[config.mk]
export PLATFORM = ihp-sg13g2
export DESIGN_NAME = forth_uart_tx_port_flat
export DESIGN_NICKNAME = d
export VERILOG_FILES = /design/src/rtl/forth_io_pkg.sv /design/src/rtl/forth_uart_tx_port_if.sv /design/src/rtl/forth_sync_fifo.sv /design/src/rtl/forth_uart_tx_port.sv /design/src/flat_wrapper.sv
export SDC_FILE = /design/constraint.sdc
export NUM_CORES = 1
export LEC_CHECK = 0
export BUFFER_PORTS_ARGS = -buffer_cell sg13g2_buf_2
export CELL_PAD_IN_SITES_DETAIL_PLACEMENT = 0
export CELL_PAD_IN_SITES_GLOBAL_PLACEMENT = 1
export CORE_ASPECT_RATIO = 0.5
export CORE_UTILIZATION = 40
export CTS_BUF_LIST = sg13g2_buf_8
export CTS_CLUSTER_DIAMETER = 40
export CTS_CLUSTER_SIZE = 6
export DETAILED_ROUTE_END_ITERATION = 6
export GPL_ROUTABILITY_DRIVEN = 0
export PLACE_DENSITY_LB_ADDON = 0.1
export REMOVE_ABC_BUFFERS = 1
export SYNTH_ARGS = -nofsm -noshare
export SYNTH_HDL_FRONTEND = slang
export SYNTH_SLANG_ARGS = --single-unit
[constraint.sdc]
create_clock -name clk -period 1.9 [get_ports clk]
set_input_delay 0.285 -clock clk [delete_from_list [all_inputs] [get_ports clk]]
set_output_delay 0.285 -clock clk [all_outputs]
set_load 0.005 [all_outputs]
[src/rtl/forth_io_pkg.sv]
// Shared constants for the Forth console UART: register offsets, STATUS bit
// positions and the serialiser state encoding.
package forth_io_pkg;

  localparam logic [1:0] REG_TXDATA = 2'd0;
  localparam logic [1:0] REG_STATUS = 2'd1;
  localparam logic [1:0] REG_DIV    = 2'd2;

  localparam int ST_FULL  = 0;
  localparam int ST_EMPTY = 1;
  localparam int ST_BUSY  = 2;
  localparam int ST_OVF   = 3;

  typedef enum logic [1:0] {
    S_IDLE  = 2'd0,
    S_START = 2'd1,
    S_DATA  = 2'd2,
    S_STOP  = 2'd3
  } tx_state_e;

endpackage

[src/rtl/forth_uart_tx_port_if.sv]
// CPU data-port bus as seen by a memory-mapped peripheral: the core is the
// master, the peripheral answers with registered read data.
interface forth_uart_tx_port_if #(
  parameter int WIDTH       = 16,
  parameter int DADDR_WIDTH = 8
);
  logic [DADDR_WIDTH-1:0] daddr;
  logic [WIDTH-1:0]       ddata_write;
  logic                   dwrite;
  logic [WIDTH-1:0]       ddata_read;

  modport master (output daddr, ddata_write, dwrite, input ddata_read);
  modport slave  (input daddr, ddata_write, dwrite, output ddata_read);
endinterface

[src/rtl/forth_sync_fifo.sv]
// Single-clock FIFO with extra-MSB pointers; a push while full is accepted
// only when a pop frees the slot in the same cycle.
module forth_sync_fifo #(
  parameter int WIDTH = 8,
  parameter int DEPTH = 8
) (
  input  logic             clk,
  input  logic             reset,
  input  logic             push,
  input  logic             pop,
  input  logic [WIDTH-1:0] din,
  output logic [WIDTH-1:0] dout,
  output logic             full,
  output logic             empty
);
  localparam int AW = $clog2(DEPTH);

  logic [AW:0]      wr_ptr_q, wr_ptr_d;
  logic [AW:0]      rd_ptr_q, rd_ptr_d;
  logic [WIDTH-1:0] mem_q [DEPTH];
  logic             push_ok, pop_ok;

  assign empty   = (wr_ptr_q == rd_ptr_q);
  assign full    = (wr_ptr_q[AW] != rd_ptr_q[AW]) && (wr_ptr_q[AW-1:0] == rd_ptr_q[AW-1:0]);
  assign push_ok = push && (!full || pop);
  assign pop_ok  = pop && !empty;
  assign dout    = mem_q[rd_ptr_q[AW-1:0]];

  always_comb begin
    wr_ptr_d = wr_ptr_q + {{AW{1'b0}}, push_ok};
    rd_ptr_d = rd_ptr_q + {{AW{1'b0}}, pop_ok};
  end

  // NOTE: sequential state uses non-blocking (<=) so every flop samples pre-edge values.
  always_ff @(posedge clk or posedge reset) begin
    if (reset) begin
      wr_ptr_q <= '0;
      rd_ptr_q <= '0;
    end else begin
      wr_ptr_q <= wr_ptr_d;
      rd_ptr_q <= rd_ptr_d;
    end
  end

  // NOTE: storage is not reset; the pointers alone define which entries are valid.
  always_ff @(posedge clk) begin
    if (push_ok) mem_q[wr_ptr_q[AW-1:0]] <= din;
  end

endmodule

[src/rtl/forth_uart_tx_port.sv]
// Memory-mapped console port: TXDATA/STATUS/DIV register window on the CPU
// data bus, a TX FIFO, and an 8N1 serialiser driving a registered tx pin.
module forth_uart_tx_port
  import forth_io_pkg::*;
#(
  parameter int                     WIDTH       = 16,
  parameter int                     DADDR_WIDTH = 8,
  parameter logic [DADDR_WIDTH-1:0] BASE_ADDR   = DADDR_WIDTH'(8'hF0),
  parameter int                     FIFO_DEPTH  = 8,
  parameter logic [WIDTH-1:0]       DIV_RESET   = WIDTH'(16'd104)
) (
  input  logic                 clk,
  input  logic                 reset,
  forth_uart_tx_port_if.slave  bus,
  output logic                 tx,
  output logic                 tx_empty
);

  logic             hit, wr_hit;
  logic [1:0]       offset;
  logic             fifo_push, fifo_pop, fifo_full, fifo_empty;
  logic [7:0]       fifo_dout;
  logic [WIDTH-1:0] status_word, reload;
  logic             baud_done;

  logic [WIDTH-1:0] rdata_q, rdata_d;
  logic [WIDTH-1:0] div_q, div_d;
  logic             ovf_q, ovf_d;
  tx_state_e        state_q, state_d;
  logic [7:0]       shift_q, shift_d;
  logic [2:0]       bitcnt_q, bitcnt_d;
  logic [WIDTH-1:0] baudcnt_q, baudcnt_d;
  logic             tx_q, tx_d;

  assign hit       = (bus.daddr[DADDR_WIDTH-1:2] == BASE_ADDR[DADDR_WIDTH-1:2]);
  assign offset    = bus.daddr[1:0];
  assign wr_hit    = bus.dwrite && hit;
  // A zero divisor behaves as one clock per bit.
  assign reload    = (div_q == '0) ? '0 : div_q - WIDTH'(1);
  assign baud_done = (baudcnt_q == '0);

  forth_sync_fifo #(.WIDTH(8), .DEPTH(FIFO_DEPTH)) u_fifo (
    .clk   (clk),
    .reset (reset),
    .push  (fifo_push),
    .pop   (fifo_pop),
    .din   (bus.ddata_write[7:0]),
    .dout  (fifo_dout),
    .full  (fifo_full),
    .empty (fifo_empty)
  );

  always_comb begin
    status_word          = '0;
    status_word[ST_FULL]  = fifo_full;
    status_word[ST_EMPTY] = fifo_empty;
    status_word[ST_BUSY]  = (state_q != S_IDLE);
    status_word[ST_OVF]   = ovf_q;
  end

  // NOTE: every signal assigned in always_comb gets a default first, so no latch is inferred.
  always_comb begin
    fifo_push = 1'b0;
    ovf_d     = ovf_q;
    div_d     = div_q;
    rdata_d   = '0;
    if (wr_hit) begin
      unique case (offset)
        REG_TXDATA: if (!fifo_full || fifo_pop) fifo_push = 1'b1;
                    else                        ovf_d     = 1'b1;
        REG_STATUS: if (bus.ddata_write[ST_OVF]) ovf_d = 1'b0;
        REG_DIV:    div_d = bus.ddata_write;
        default:    ;
      endcase
    end
    if (hit) begin
      unique case (offset)
        REG_STATUS: rdata_d = status_word;
        REG_DIV:    rdata_d = div_q;
        default:    rdata_d = '0;
      endcase
    end
  end

  always_comb begin
    state_d   = state_q;
    shift_d   = shift_q;
    bitcnt_d  = bitcnt_q;
    baudcnt_d = baudcnt_q;
    fifo_pop  = 1'b0;
    unique case (state_q)
      S_IDLE: if (!fifo_empty) begin
        fifo_pop  = 1'b1;
        shift_d   = fifo_dout;
        baudcnt_d = reload;
        state_d   = S_START;
      end
      S_START: if (baud_done) begin
        baudcnt_d = reload;
        bitcnt_d  = '0;
        state_d   = S_DATA;
      end else baudcnt_d = baudcnt_q - WIDTH'(1);
      S_DATA: if (baud_done) begin
        shift_d   = {1'b0, shift_q[7:1]};
        baudcnt_d = reload;
        if (bitcnt_q == 3'd7) state_d  = S_STOP;
        else                  bitcnt_d = bitcnt_q + 3'd1;
      end else baudcnt_d = baudcnt_q - WIDTH'(1);
      S_STOP: if (baud_done) begin
        // Chain straight into the next start bit when more data is queued.
        if (!fifo_empty) begin
          fifo_pop  = 1'b1;
          shift_d   = fifo_dout;
          baudcnt_d = reload;
          state_d   = S_START;
        end else state_d = S_IDLE;
      end else baudcnt_d = baudcnt_q - WIDTH'(1);
      default: state_d = S_IDLE;
    endcase
    tx_d = 1'b1;
    unique case (state_d)
      S_START: tx_d = 1'b0;
      S_DATA:  tx_d = shift_d[0];
      default: tx_d = 1'b1;
    endcase
  end

  always_ff @(posedge clk or posedge reset) begin
    if (reset) begin
      rdata_q <= '0;
      div_q   <= DIV_RESET;
      ovf_q   <= 1'b0;
    end else begin
      rdata_q <= rdata_d;
      div_q   <= div_d;
      ovf_q   <= ovf_d;
    end
  end

  always_ff @(posedge clk or posedge reset) begin
    if (reset) begin
      state_q   <= S_IDLE;
      shift_q   <= '0;
      bitcnt_q  <= '0;
      baudcnt_q <= '0;
      tx_q      <= 1'b1;
    end else begin
      state_q   <= state_d;
      shift_q   <= shift_d;
      bitcnt_q  <= bitcnt_d;
      baudcnt_q <= baudcnt_d;
      tx_q      <= tx_d;
    end
  end

  assign bus.ddata_read = rdata_q;
  assign tx             = tx_q;
  assign tx_empty       = fifo_empty && (state_q == S_IDLE);

endmodule

[src/flat_wrapper.sv]
// flat-port wrapper written by rule: the top's interface ports become plain ports
module forth_uart_tx_port_flat import forth_io_pkg::*;
#(
  parameter int                     WIDTH       = 16,
  parameter int                     DADDR_WIDTH = 8,
  parameter logic [DADDR_WIDTH-1:0] BASE_ADDR   = DADDR_WIDTH'(8'hF0),
  parameter int                     FIFO_DEPTH  = 8,
  parameter logic [WIDTH-1:0]       DIV_RESET   = WIDTH'(16'd104)
)
  (clk, reset, tx, tx_empty, bus_daddr, bus_ddata_write, bus_dwrite, bus_ddata_read);
  forth_uart_tx_port_if #(.WIDTH(WIDTH), .DADDR_WIDTH(DADDR_WIDTH)) bus_i ();
  input  logic clk;
  input  logic reset;
  output logic tx;
  output logic tx_empty;
  input wire logic [$bits(bus_i.daddr)-1:0] bus_daddr;
  input wire logic [$bits(bus_i.ddata_write)-1:0] bus_ddata_write;
  input wire logic [$bits(bus_i.dwrite)-1:0] bus_dwrite;
  output wire logic [$bits(bus_i.ddata_read)-1:0] bus_ddata_read;
  assign bus_i.daddr = bus_daddr;
  assign bus_i.ddata_write = bus_ddata_write;
  assign bus_i.dwrite = bus_dwrite;
  assign bus_ddata_read = bus_i.ddata_read;
  forth_uart_tx_port #(.WIDTH(WIDTH), .DADDR_WIDTH(DADDR_WIDTH), .BASE_ADDR(BASE_ADDR), .FIFO_DEPTH(FIFO_DEPTH), .DIV_RESET(DIV_RESET)) u_core (.clk(clk), .reset(reset), .bus(bus_i), .tx(tx), .tx_empty(tx_empty));
endmodule
[Word-level counts from Yosys, hierarchy flattened]
Memories as Yosys holds them, arrays and structs flattened.
Index checks and enable logic that the tools add are counted.
Cells by class
  equality and inequality tests: 18
  div/mod/pow operators: 0
  multiplexer cells: 34
  $lt $le $gt $ge: 0
  bitwise logic cells: 0
  reduce and logical (&&, ||, !) cells: 21
  add/subtract/negate cells: 5
  $mul: 0
  shift-type cells: 0
Operator list (count)
  16-bit 2-to-1 mux: 5
  16-bit case mux with 3 select lines: 1
  16-bit zero test: 2
  16-bit case mux with 2 select lines: 1
  16-bit by 1-bit subtractor with 16-bit output (second input constant): 2
  8-bit 2-to-1 mux: 3
  8-bit case mux with 3 select lines: 1
  1-bit 2-to-1 mux: 10
  2-bit 2-to-1 mux: 5
  3-bit 2-to-1 mux: 3
  4-bit by 1-bit adder with 4-bit output: 2
  2-bit equality test (second input constant): 4
  2-bit case mux with 4 select lines: 1
  4-bit AND reduction: 2
  2-bit by 1-bit equality test with 1-bit output (second input constant): 3
  6-bit equality test (second input constant): 1
  2-bit by 1-bit inequality test with 1-bit output (second input constant): 3
  2-bit inequality test (second input constant): 3
  1-bit case mux with 2 select lines: 3
  3-bit case mux with 2 select lines: 1
  2-bit nonzero test: 3
  1-bit logical AND: 5
  4-bit equality test: 1
  2-bit zero test: 2
  other kinds (10): 11
Word-level totals
  output and inout port bits: 18
  memories: 1
  bits in latches: 0
  memory bits (read-only): 0
  logic and storage cells: 90
  bits in writable memories: 64
  bits in registers: 71
  input port bits: 27
Memories
  u_core.u_fifo.mem_q: depth 8, width 8, read ports 1, clocked after Yosys merged registers in 0, write ports 1, line forth_sync_fifo.sv:20  | logic [WIDTH-1:0] mem_q [DEPTH];

[Longest topological paths before layout]
Gate-level depths: netlist of run 1.
  word-level depth: 11
  gate-level depth with buffers: 11
  gate-level depth less buffers: 6

[Modules after synthesis]
A second synthesis of run 1 with hierarchy kept.
Unflattened totals
  cell total of the unflattened synthesis: 616
  area total of the unflattened synthesis: 12408.3 sq um
By module, submodules not included
  forth_sync_fifo: area each 6276.0 sq um, instances 1, sequential area each 3527.2 sq um, cells each 239
  forth_uart_tx_port: area each 6132.3 sq um, instances 1, sequential area each 3086.3 sq um, cells each 377

[Worst setup path after synthesis of run 1]
OpenSTA, ideal clock, no wires.
  path kind: register to register
  from: register u_core.baudcnt_q[0]
  to: memory u_core.u_fifo.mem_q[3][3]
  required time: 1.778 ns
  setup slack: 0.423 ns
  buffers on the path: 4
  data arrival time: 1.355 ns
  cell stages (with the launch flop): 11
  setup time: 0.122 ns
  clock period less this slack: 1.477 ns
  path through: dfrbpq_1 buf_4 or3_1 buf_2 nor3_2 nand4_1 buf_2 and2_1 nor4_1 buf_2 mux2_1
Between the ends
  cells in the longest elaborated chain, start to end: 10
RTL lines
  start, declared: line forth_uart_tx_port.sv:32  | logic [WIDTH-1:0] baudcnt_q, baudcnt_d;
  start signal, assigned: line forth_uart_tx_port.sv:151  | baudcnt_q <= baudcnt_d;
  16-bit zero test (*): line forth_uart_tx_port.sv:40  | assign baud_done = (baudcnt_q == '0);
  1-bit 2-to-1 mux (*): line forth_uart_tx_port.sv:109  | S_STOP: if (baud_done) begin
  1-bit case mux with 2 select lines (*): line forth_uart_tx_port.sv:91  | unique case (state_q)
  1-bit logical OR (*): line forth_sync_fifo.sv:25, forth_uart_tx_port.sv:69
  1-bit 2-to-1 mux: line forth_uart_tx_port.sv:69  | REG_TXDATA: if (!fifo_full || fifo_pop) fifo_push = 1'b1;
  1-bit 2-to-1 mux: line forth_uart_tx_port.sv:68  | unique case (offset)
  1-bit 2-to-1 mux: line forth_uart_tx_port.sv:67  | if (wr_hit) begin
  1-bit logical AND (*): line forth_sync_fifo.sv:25  | assign push_ok = push && (!full || pop);
  1-bit 2-to-1 mux (*): line forth_sync_fifo.sv:47  | if (push_ok) mem_q[wr_ptr_q[AW-1:0]] <= din;
  1-bit 2-to-1 mux (implied by the code) (*): line forth_sync_fifo.sv:47
  end, declared: line forth_sync_fifo.sv:20
Mark *: on every way between the ends. The rest lies on a longest branch, timed or not.

[Final worst setup path of run 1]
  from: register u_core.baudcnt_q[10]
  to: memory u_core.u_fifo.mem_q[1][6]
Same word-level chain as after synthesis.

==> results.ini, run 1 <==
[cts]
htreeDepth=5
path_clk_slew_ns=0.03
clk_path_buf_depth=3
clk_latency_ns=0.30
root_buffer=buf_8
cts_inserted_buffers=49
cts_tree=done
numClockSinks=135
cts_resized=0

[sta]
worst_pin_slew_ns=0.3862
hold_viol=0
slew_viol_final=0
period_share=0.9215
period_needed_ns=1.751
finalSetupViolCount=0
fin_skew_ns=0.01277
hold_ws_ns=0.1755
clock.fmax_mhz=571.1
slew_headroom=0.8460
rsz0062_at_grt=no
drv_fanout=1

[grt]
grt_pass1_vias=5211
overflow=0
grt_pass1_wl_mm=35.20
track_usage=0.06726
grt_start_max_net_pins=17
antenna_found_initial=0

[synth]
avgSynthCellArea_sq_um=20.27
ys_warn_count=1
ys_ff_latch=135
synth_cells=603
syn_area_sq_um=12230
ys_types=34
yosysSeqAreaShare=0.5410

[routing]
firstDrtPassIters=4
viasPerCell=6.018
wirelength_mm=22.26
routedWlPerCell_um=28.39
drc=0
drtAntennaViolNets=0
drtIter0Drc=186
vias=4718

[outcome]
status=finished with violations
violations=fanout limit

[setup_path]
crit_required_ns=2.08
r2r-end=u_core.u_fifo.mem_q[1][6]
r2r_start=u_core.baudcnt_q[10]
crit_type=reg2reg
crit_end=u_core.u_fifo.mem_q[1][6]
cp-start-kind=flip-flop
worstSetupEndpointType=flip-flop
rrSetupSlack_ns=0.15
path_max_fanout=8
worstPathArrival_ns=1.93
r2r_cells=9
cp-startpoint=u_core.baudcnt_q[10]

[flow_run]
drv_cap=0

[floorplan]
taps=0
die_w_um=282.2
start_util=0.4097
dieArea_sq_um=44770
die_y_um=158.6
io_pins=45
fp-row-count=32
core-area_sq_um=29840

[layout]
final_layout_size_suffix_gt1_frac=0.1403
syn2layout_area_growth_pct=17.60
diodes=0
nets=806

[place]
hpwlAfterDp_mm=16.27
portBuffers=44

[worst_hold_path]
hold_path.class=in2reg
hold_start=bus_ddata_write[6]

[pwr]
p_leak_nw=1050
p_per_area_nw_per_um2=588.5
ir_worst_vdd_uv=7947
finalPower_mw=8.461

## cell usage in the layout, fill, tap and decap left out
master | synthesis | final
buf_2 | 17 | 53
xnor2_1 | 20 | 20
or3_1 | 4 | 4
a221oi_1 | 5 | 5
nor4_1 | 5 | 5
a21oi_1 | 19 | 19
a21oi_2 | 1 | 1
or4_1 | 3 | 3
nor2_1 | 33 | 33
nor4_2 | 1 | 1
nand2_2 | 1 | 1
a22oi_1 | 21 | 21
and4_1 | 3 | 3
xor2_1 | 8 | 8
nand2_1 | 29 | 29
buf_4 | 5 | 3
and3_1 | 3 | 3
nand3_1 | 22 | 22
o21ai_1 | 47 | 47
nor3_2 | 2 | 2
tiehi | 1 | 64
or2_1 | 3 | 3
nand3b_1 | 3 | 3
buf_1 | 31 | 59
dfrbpq_1 | 135 | 135
nand2b_1 | 10 | 10
mux2_1 | 78 | 78
buf_8 | 0 | 49
and2_1 | 17 | 17
nor3_1 | 8 | 8
nand4_1 | 12 | 12
nor2b_1 | 20 | 20
mux4_1 | 16 | 16
inv_1 | 12 | 19
a21o_1 | 8 | 8
## registers in the layout, summed over array words and instances, names as in the netlist
signal and flops:
u_core.baudcnt_q 16, u_core.bitcnt_q 3, u_core.bus.ddata_read 16, u_core.div_q 16, u_core.ovf_q 1, u_core.shift_q 8
u_core.state_q 2, u_core.tx 1, u_core.u_fifo.mem_q 64, u_core.u_fifo.rd_ptr_q 4, u_core.u_fifo.wr_ptr_q 4
## cell usage after synthesis (all sizes together)
master    n  area share
a221oi    5      0.0059
tiehi     1     0.00059
nand3b    3      0.0031
inv      12      0.0053
nand3    22       0.016
xor2      8      0.0095
nor3     10      0.0086
mux4     16       0.050
mux2     78        0.12
buf      53       0.037
a21o      8      0.0083
and4      3      0.0036
nor4      6      0.0062
and2     17       0.013
a21oi    20       0.015
o21ai    47       0.035
or3       4      0.0042
nand2b   10      0.0074
nor2b    20       0.015
nor2     33       0.020
or2       3      0.0022
and3      3      0.0031
dfrbpq  135        0.54
xnor2    20       0.024
nand4    12       0.011
or4       3      0.0036
nand2    30       0.018
a22oi    21       0.019
## report_power, final
group	total [mW]	switching, mW	internal [mW]
Combinational	1.27	0.616	0.654
Sequential	4.35	0.171	4.18
Clock	2.84	0.944	1.89
## worst min path at each step
stage / to / cells past startpoint / slack [ns]
floorplan: u_core.bus.ddata_read[6] / 1 / 0.26
global placement: u_core.ovf_q / 2 / 0.29
detailed placement: u_core.shift_q[3] / 2 / 0.30
CTS: u_core.u_fifo.mem_q[0][2] / 2 / 0.16
global route: u_core.u_fifo.mem_q[0][2] / 2 / 0.14
finish: u_core.div_q[6] / 2 / 0.18
## final cells by class
type / count / area [sq um]
fillers: 1705 / 15470
flip-flops and latches: 135 / 6613
multi-input cells: 402 / 5088
clock buffers: 49 / 1156
repair buffers: 115 / 952.6
tie cells: 64 / 464.5
inverters: 12 / 65.32
clock inverters: 7 / 38.10
## metal layers
layer	part of all wire	wire (um)	track usage
Metal3	0.49	10810	0.1200
Metal4	0.0056	125	0
Metal5	0	0	0
Metal2	0.51	11330	0.1519
## per-stage QoR
stage	setup TNS (ns)	utilization	setup slack (ns)	instances	cell area, sq um
finish	0	0.4818	0.1491	784	14380
global route	0	0.4818	0.01588	784	14380
CTS	0	0.4813	0.08836	783	14360
detailed placement	0	0.4413	0.09768	727	13170
global placement	0	0.4413	0.1726	727	13170
floorplan	-3.716	-	-0.1297	613	12230
## logic make-up (layout without fill, tap and decap cells)
family                    after synthesis  in the layout  share of synthesized area
other                                   1             64                  0.0005937
AOI/OAI and AO/OA                     101            101                    0.08305
DFF                                   135            135                     0.5410
muxes                                  94             94                     0.1656
xor gates and xnor gates               28             28                    0.03325
buffers and inverters                  65            183                    0.04230
and+or+nand+nor                       179            179                     0.1342
## critical path, cell delays in order, from the launching register on
cell      delay [ns]
dfrbpq_1        0.21
nor3_1          0.19
and3_1          0.22
nand4_1         0.14
buf_4           0.12
buf_1           0.09
a21oi_2         0.15
nand3_1         0.14
buf_2           0.21
mux2_1          0.17
## what timing repair did
| item | in CTS | in global routing |
|---|---|---|
| setup buffers | 0 | 1 |
| hold buffers | 0 | 0 |
| endpoints found under the setup margin | 0 | 48 |
Note: power is estimated with default switching activity, not from simulation.
==> run 2: changes to the inputs <==
Settings changed: CORE_ASPECT_RATIO 0.5 to not set.
==> run 2 against run 1 <==
Effect of this change: the flow still finishes with violations (fanout limit); via count rose by 5.2%; global-route usage is 0.27 points higher; register-to-register slack hardly changed; worst setup slack worse by 0.0014 ns; utilization grew 0.33 points; routed wire length rose by 2.6%; clock skew is 0.0014 ns higher; critical path depth down 1.
==> results.ini, run 2 (synthesis results as in run 1) <==
[cts]
clk_latency_ns=0.31  ; about the same
clk_path_buf_depth=3  ; unchanged
cts_tree=done
numClockSinks=135  ; unchanged
htreeDepth=5  ; unchanged
path_clk_slew_ns=0.02  ; about the same
cts_inserted_buffers=49  ; unchanged
root_buffer=buf_8

[outcome]
violations=fanout limit
status=finished with violations

[sta]
period_share=0.9223  ; about the same
clock.fmax_mhz=570.7  ; about the same
slew_viol_final=0  ; unchanged
slew_headroom=0.8486  ; +0.002673
worst_pin_slew_ns=0.3795  ; -0.006702 ns
fin_skew_ns=0.01412  ; +0.001350 ns
fin_tns_setup_ns=0  ; unchanged
drv_fanout=1  ; unchanged
period_needed_ns=1.752  ; +0.001407 ns
worst_slack_ns=0.1476  ; -0.001407 ns
hold_viol=0  ; unchanged
finalSetupViolCount=0  ; unchanged

[layout]
nets=805  ; -0.12%
diodes=0  ; unchanged
syn2layout_area_growth_pct=17.60  ; unchanged
final_common_cell=dfrbpq_1
final_cell_mix=135 x dfrbpq_1, 78 x mux2_1, 64 x tiehi, 57 x buf_1, 53 x buf_2
largest_reg_flops=64  ; unchanged
fin_cells=783  ; -0.13%
final_layout_size_suffix_gt1_frac=0.1418  ; +0.001456
fillerInstances=1710  ; +0.29%

[grt]
grt_pass1_wl_mm=35.40  ; +0.57%
overflow=0  ; unchanged
grt_start_max_net_pins=17  ; unchanged
grt_pass1_vias=5196  ; -0.29%
track_usage=0.06998  ; +0.002719
antenna_found_initial=0  ; unchanged

[floorplan]
io_pins=45  ; unchanged
fp-row-count=45  ; +41%
die_w_um=209.8  ; -26%
start_util=0.4125  ; +0.002834
dieArea_sq_um=44030  ; -1.7%
die_y_um=209.8  ; +32%
taps=0  ; unchanged
core-area_sq_um=29640  ; -0.69%

[pwr]
finalPower_mw=8.442  ; -0.22%
ir_worst_vdd_uv=7829  ; -1.5%
p_leak_nw=1033  ; -1.6%
p_per_area_nw_per_um2=587.2  ; -0.22%

[setup_path]
worstSetupEndpointType=flip-flop
path_buf_inv=2  ; -1
slowest_delay_ns=0.25  ; +0.03 ns
path_max_fanout=8  ; unchanged
crit_type=reg2reg
worstPathArrival_ns=1.93  ; about the same
crit_required_ns=2.08  ; about the same
cp-start-kind=flip-flop
worstPathCellList=or3_1 -> nor3_2 -> nand4_1 -> buf_1 -> a21oi_2 -> nand4_1 -> buf_4 -> mux2_1
crit_family=simple AND/OR/NAND/NOR gates
slowest_stage=or3_1
crit_top_cell=nand4_1

[routing]
drtIter0Drc=259  ; +39%
dr_wl_metal3_mm=9.924  ; -8.2%
drc=0  ; unchanged
vias=4964  ; +5.2%
wirelength_mm=22.85  ; +2.6%
routedWlPerCell_um=29.18  ; +2.8%
firstDrtPassIters=4  ; unchanged
viasPerCell=6.340  ; +5.3%
drt-metal2-wl_mm=12.37  ; +9.2%
metal4_length_um=556  ; +340%
drtAntennaViolNets=0  ; unchanged

[place]
portBuffers=44  ; unchanged
dpl.cell_count=726  ; -0.14%
pre_cts_ws_ns=0.08398  ; -0.01370 ns
hpwlAfterDp_mm=16.99  ; +4.4%

[worst_hold_path]
hold_path.class=in2reg

[flow_run]
drv_cap=0  ; unchanged

==> run 2: layer usage <==
| layer | track usage | up-vias | share of wire |
|---|---|---|---|
| Metal1 | - | 2557 | - |
| Metal2 | 0.1746 | 2319 | 0.54 |
| Metal3 | 0.1112 | 88 | 0.43 |
| Metal4 | 0.001101 | 0 | 0.024 |
| Metal5 | 0 | - | 0 |
==> run 2: what timing repair did <==
| item | 4_1_cts | 5_1_grt |
|---|---|---|
| resized for setup | 0 | 3 |
| setup buffers | 0 | 1 |
| endpoints found under the hold margin | 0 | 0 |
| endpoints found under the setup margin | 0 | 38 |
| hold buffers | 0 | 0 |
==> run 2: power breakdown <==
group          switching (mW)  internal (mW)
clock network           0.924           1.89
registers               0.179           4.18
logic                   0.619          0.645
==> run 2: layout make-up <==
cell class	count	area, sq um	area share
inverters	12	65.32	0.004543
flip-flops and latches	135	6613	0.4600
multi-input cells	402	5088	0.3539
clock inverters	7	38.10	0.002650
repair buffers	114	952.6	0.06625
tie cells	64	464.5	0.03231
clock buffers	49	1156	0.08039
==> run 2: metrics by stage <==
stage | utilization | instance area, sq um | hold slack, ns
final | 0.4851 | 14380 | 0.1281
after global routing | 0.4851 | 14380 | 0.08994
after CTS | 0.4844 | 14360 | 0.1040
after detailed placement | 0.4441 | 13160 | 0.2929
after global placement | 0.4441 | 13160 | 0.2955
after floorplan | - | 12230 | 0.2606
==> run 2: path summary, 6_finish.rpt <==
check / start / end / slack (ns) / cells after the start
max: u_core.baudcnt_q[0] / u_core.u_fifo.mem_q[7][2] / 0.15 / 8
min: bus_ddata_write[6] / u_core.div_q[6] / 0.13 / 2
max reg2reg: u_core.baudcnt_q[0] / u_core.u_fifo.mem_q[7][2] / 0.15 / 8
min reg2reg: u_core.ovf_q / u_core.ovf_q / 0.30 / 2
max in group asynchronous: reset / u_core.shift_q[7] / 1.03 / 4
min in group asynchronous: reset / u_core.bus.ddata_read[7] / 0.30 / 2
==> run 3: changes to the inputs <==
Settings changed: ABC_AREA set to 1, GPL_ROUTABILITY_DRIVEN 0 to not set.
==> run 3 against run 2 <==
Effect of this change: the run ends with fanout limit, setup timing unresolved; critical path depth up 7; non-clock buffer count up 71; total power down 17%; flip-flop and latch count unchanged; final cell count up 40%; register-to-register slack worse by 0.20 ns; routed wire length up 23%; final area up 13%; first-iteration DRC count up 25%; sequential power down 9.9%; count of clock-buffer cells in the layout unchanged; clock skew down 0.0078 ns; largest power group unchanged; highest routed layer unchanged.
==> results.ini, run 3 <==
[outcome]
status=finished with violations
violations=fanout limit, setup timing

[synth]
synth_top_cell_by_area=dfrbpq_1
yosysMostFrequentCell=nand2_1
synth_commonest_cells=215 x nand2_1, 135 x dfrbpq_1, 93 x nand3_1, 69 x inv_1, 57 x a21oi_1
synth.top_cell.area_share=0.5227  ; -0.01831
ys_warn_count=1  ; unchanged
ys_types=32  ; -5.9%
synth_cells=840  ; +39%
ys_ff_latch=135  ; unchanged
yosysSeqAreaShare=0.5227  ; -0.01831
synth_ff_type=dfrbpq_1
synth_area_leaders=dfrbpq_1 52%, nand2_1 12%, nand3_1 6.7%, a21oi_1 4.1%, o21ai_1 3.4%
avgSynthCellArea_sq_um=15.06  ; -26%
syn_area_sq_um=12650  ; +3.5%

[layout]
fillerInstances=1810  ; +5.8%
final_cell_mix=135 x dfrbpq_1, 121 x nand2_1, 104 x nand2_2, 95 x buf_1, 93 x nand3_1
nets=1115  ; +39%
final_area_sq_um=16180  ; +13%
final_common_cell=dfrbpq_1
largest_reg_flops=64  ; unchanged
fin_cells=1093  ; +40%
diodes=0  ; unchanged
post-route-util=0.5241  ; +0.03900
syn2layout_area_growth_pct=27.90
final_layout_size_suffix_gt1_frac=0.2425  ; +0.1007

[sta]
period_share=1.026  ; +0.1035
fin_tns_setup_ns=-1.054  ; -1.054 ns
worst_pin_slew_ns=0.2742  ; -0.1053 ns
worst_slack_ns=-0.04894  ; -0.1966 ns
slew_viol_final=0  ; unchanged
slew_headroom=0.8906  ; +0.04199
finalSetupViolCount=46  ; +46
period_needed_ns=1.949  ; +0.1966 ns
fin_skew_ns=0.006340  ; -0.007776 ns
drv_fanout=1  ; unchanged
clock.fmax_mhz=513.1  ; -10%
rsz0062_at_grt=yes
hold_viol=0  ; unchanged

[cts]
cts_tree=done
clk_path_buf_depth=3  ; unchanged
path_clk_slew_ns=0.02  ; about the same
ctsHoldBuffers=0  ; unchanged
clk_latency_ns=0.31  ; about the same
htreeDepth=5  ; unchanged
root_buffer=buf_8
cts_inserted_buffers=49  ; unchanged
numClockSinks=135  ; unchanged

[floorplan]
taps=0  ; unchanged
start_util=0.4098  ; -0.002735
fp-row-count=46  ; +2.2%
io_pins=45  ; unchanged
dieArea_sq_um=45310  ; +2.9%
core-area_sq_um=30880  ; +4.2%
die_y_um=212.9  ; +1.4%
die_w_um=212.9  ; +1.4%

[routing]
metal4_length_um=597  ; +7.4%
vias=6369  ; +28%
drtIter0Drc=324  ; +25%
wirelength_mm=28.00  ; +23%
drc=0  ; unchanged
drtAntennaViolNets=0  ; unchanged
dr_wl_metal3_mm=11.35  ; +14%
drt-metal2-wl_mm=16.05  ; +30%
routedWlPerCell_um=25.61  ; -12%
viasPerCell=5.827  ; -8.1%
firstDrtPassIters=4  ; unchanged

[setup_path]
worstSetupEndpointType=flip-flop
crit_required_ns=2.08  ; about the same
crit_type=reg2reg
cp-start-kind=flip-flop
path_max_fanout=6  ; -2
worstPathArrival_ns=2.13  ; +0.20 ns

[grt]
grt_pass1_wl_mm=43.75  ; +24%
track_usage=0.08321  ; +0.01323
overflow=0  ; unchanged
grt_start_max_net_pins=17  ; unchanged
antenna_found_initial=0  ; unchanged
grt_pass1_vias=6489  ; +25%

[worst_hold_path]
hold_path.class=in2reg

[pwr]
p_per_area_nw_per_um2=434.6  ; -26%
p_leak_nw=1005  ; -2.7%
ir_worst_vdd_uv=8386  ; +7.1%

[place]
dpl.cell_count=998  ; +37%
placed_area_sq_um=13830  ; +5.0%
gp_congestion=0.4470
hpwlAfterDp_mm=20.73  ; +22%
portBuffers=44  ; unchanged

[flow_run]
drv_cap=0  ; unchanged

==> run 3: cell types whose count changed in the layout (fill, tap and decap cells not counted), sizes merged, moves of 21 or more <==
cell   previous run  this run
inv              19        78
buf             163       234
a21oi            20        57
mux2             78         2
nand3            22        93
nand2            30       225
nor2             33        54
==> run 3: what timing repair did <==
item	CTS	global route
resized for setup	33	133
pin swaps	16	18
setup buffers	25	17
endpoints found under the setup margin	65	96
==> run 3: worst paths after layout <==
kind | from | to | slack (ns) | cells past startpoint
max | u_core.baudcnt_q[0] | u_core.u_fifo.mem_q[2][4] | -0.05 | 15
min | bus_ddata_write[5] | u_core.u_fifo.mem_q[4][5] | 0.16 | 3
max reg2reg | u_core.baudcnt_q[0] | u_core.u_fifo.mem_q[2][4] | -0.05 | 15
min reg2reg | u_core.u_fifo.mem_q[4][3] | u_core.u_fifo.mem_q[4][3] | 0.28 | 2
max in group asynchronous | reset | u_core.baudcnt_q[0] | 1.10 | 4
min in group asynchronous | reset | u_core.bus.ddata_read[1] | 0.30 | 2
==> run 3: power breakdown <==
part           internal, mW  switching, mW
combinational        0.0983          0.147
sequential             3.89         0.0387
clock                  1.89          0.964
==> run 3: worst max-delay path, stage by stage (launching register included) <==
cell      delay (ns)
dfrbpq_1        0.18
nor2_2          0.07
nand4_1         0.16
nor3_2          0.12
nand4_1         0.17
nor3_2          0.14
nand4_1         0.16
nand3_1         0.10
nand3_1         0.12
buf_1           0.10
nor2b_2         0.11
buf_8           0.12
nand2_2         0.08
buf_8           0.12
nand2_2         0.04
nand2_1         0.06
==> run 3: routing by layer <==
metal / GRT usage / vias up / part of all wire
Metal1: - / 3326 / -
Metal2: 0.2172 / 2913 / 0.57
Metal3: 0.1252 / 130 / 0.41
Metal4: 0 / 0 / 0.021
Metal5: 0 / - / 0
==> run 3: area by class of cell <==
type                       count  area [sq um]  area share
tie                           64         464.5     0.02870
sequential                   135          6613      0.4086
inverter                      71         404.6     0.02500
multi-input combinational    582          5525      0.3414
clock inverter                 7         38.10    0.002354
clock buffer                  49          1156     0.07141
timing repair buffer         185          1983      0.1225
==> run 3: kinds of logic after synthesis <==
| family | Yosys count | share of synthesized area |
|---|---|---|
| xor+xnor | 24 | 0.02753 |
| compound gates | 138 | 0.1078 |
| mux | 2 | 0.002868 |
| simple gates | 418 | 0.2682 |
| buf+inv | 122 | 0.07041 |
| other cells | 1 | 0.0005736 |
| flops | 135 | 0.5227 |
==> run 3: through the flow <==
stage	setup WS, ns	total power, mW	hold WS, ns
floorplan	-0.6729	4.098	0.2655
global placement	-0.07461	4.189	0.2772
detailed placement	-0.1190	4.195	0.2809
CTS	-0.03225	7.052	0.1385
global route	-0.1859	7.229	0.1377
finish	-0.04894	7.033	0.1598
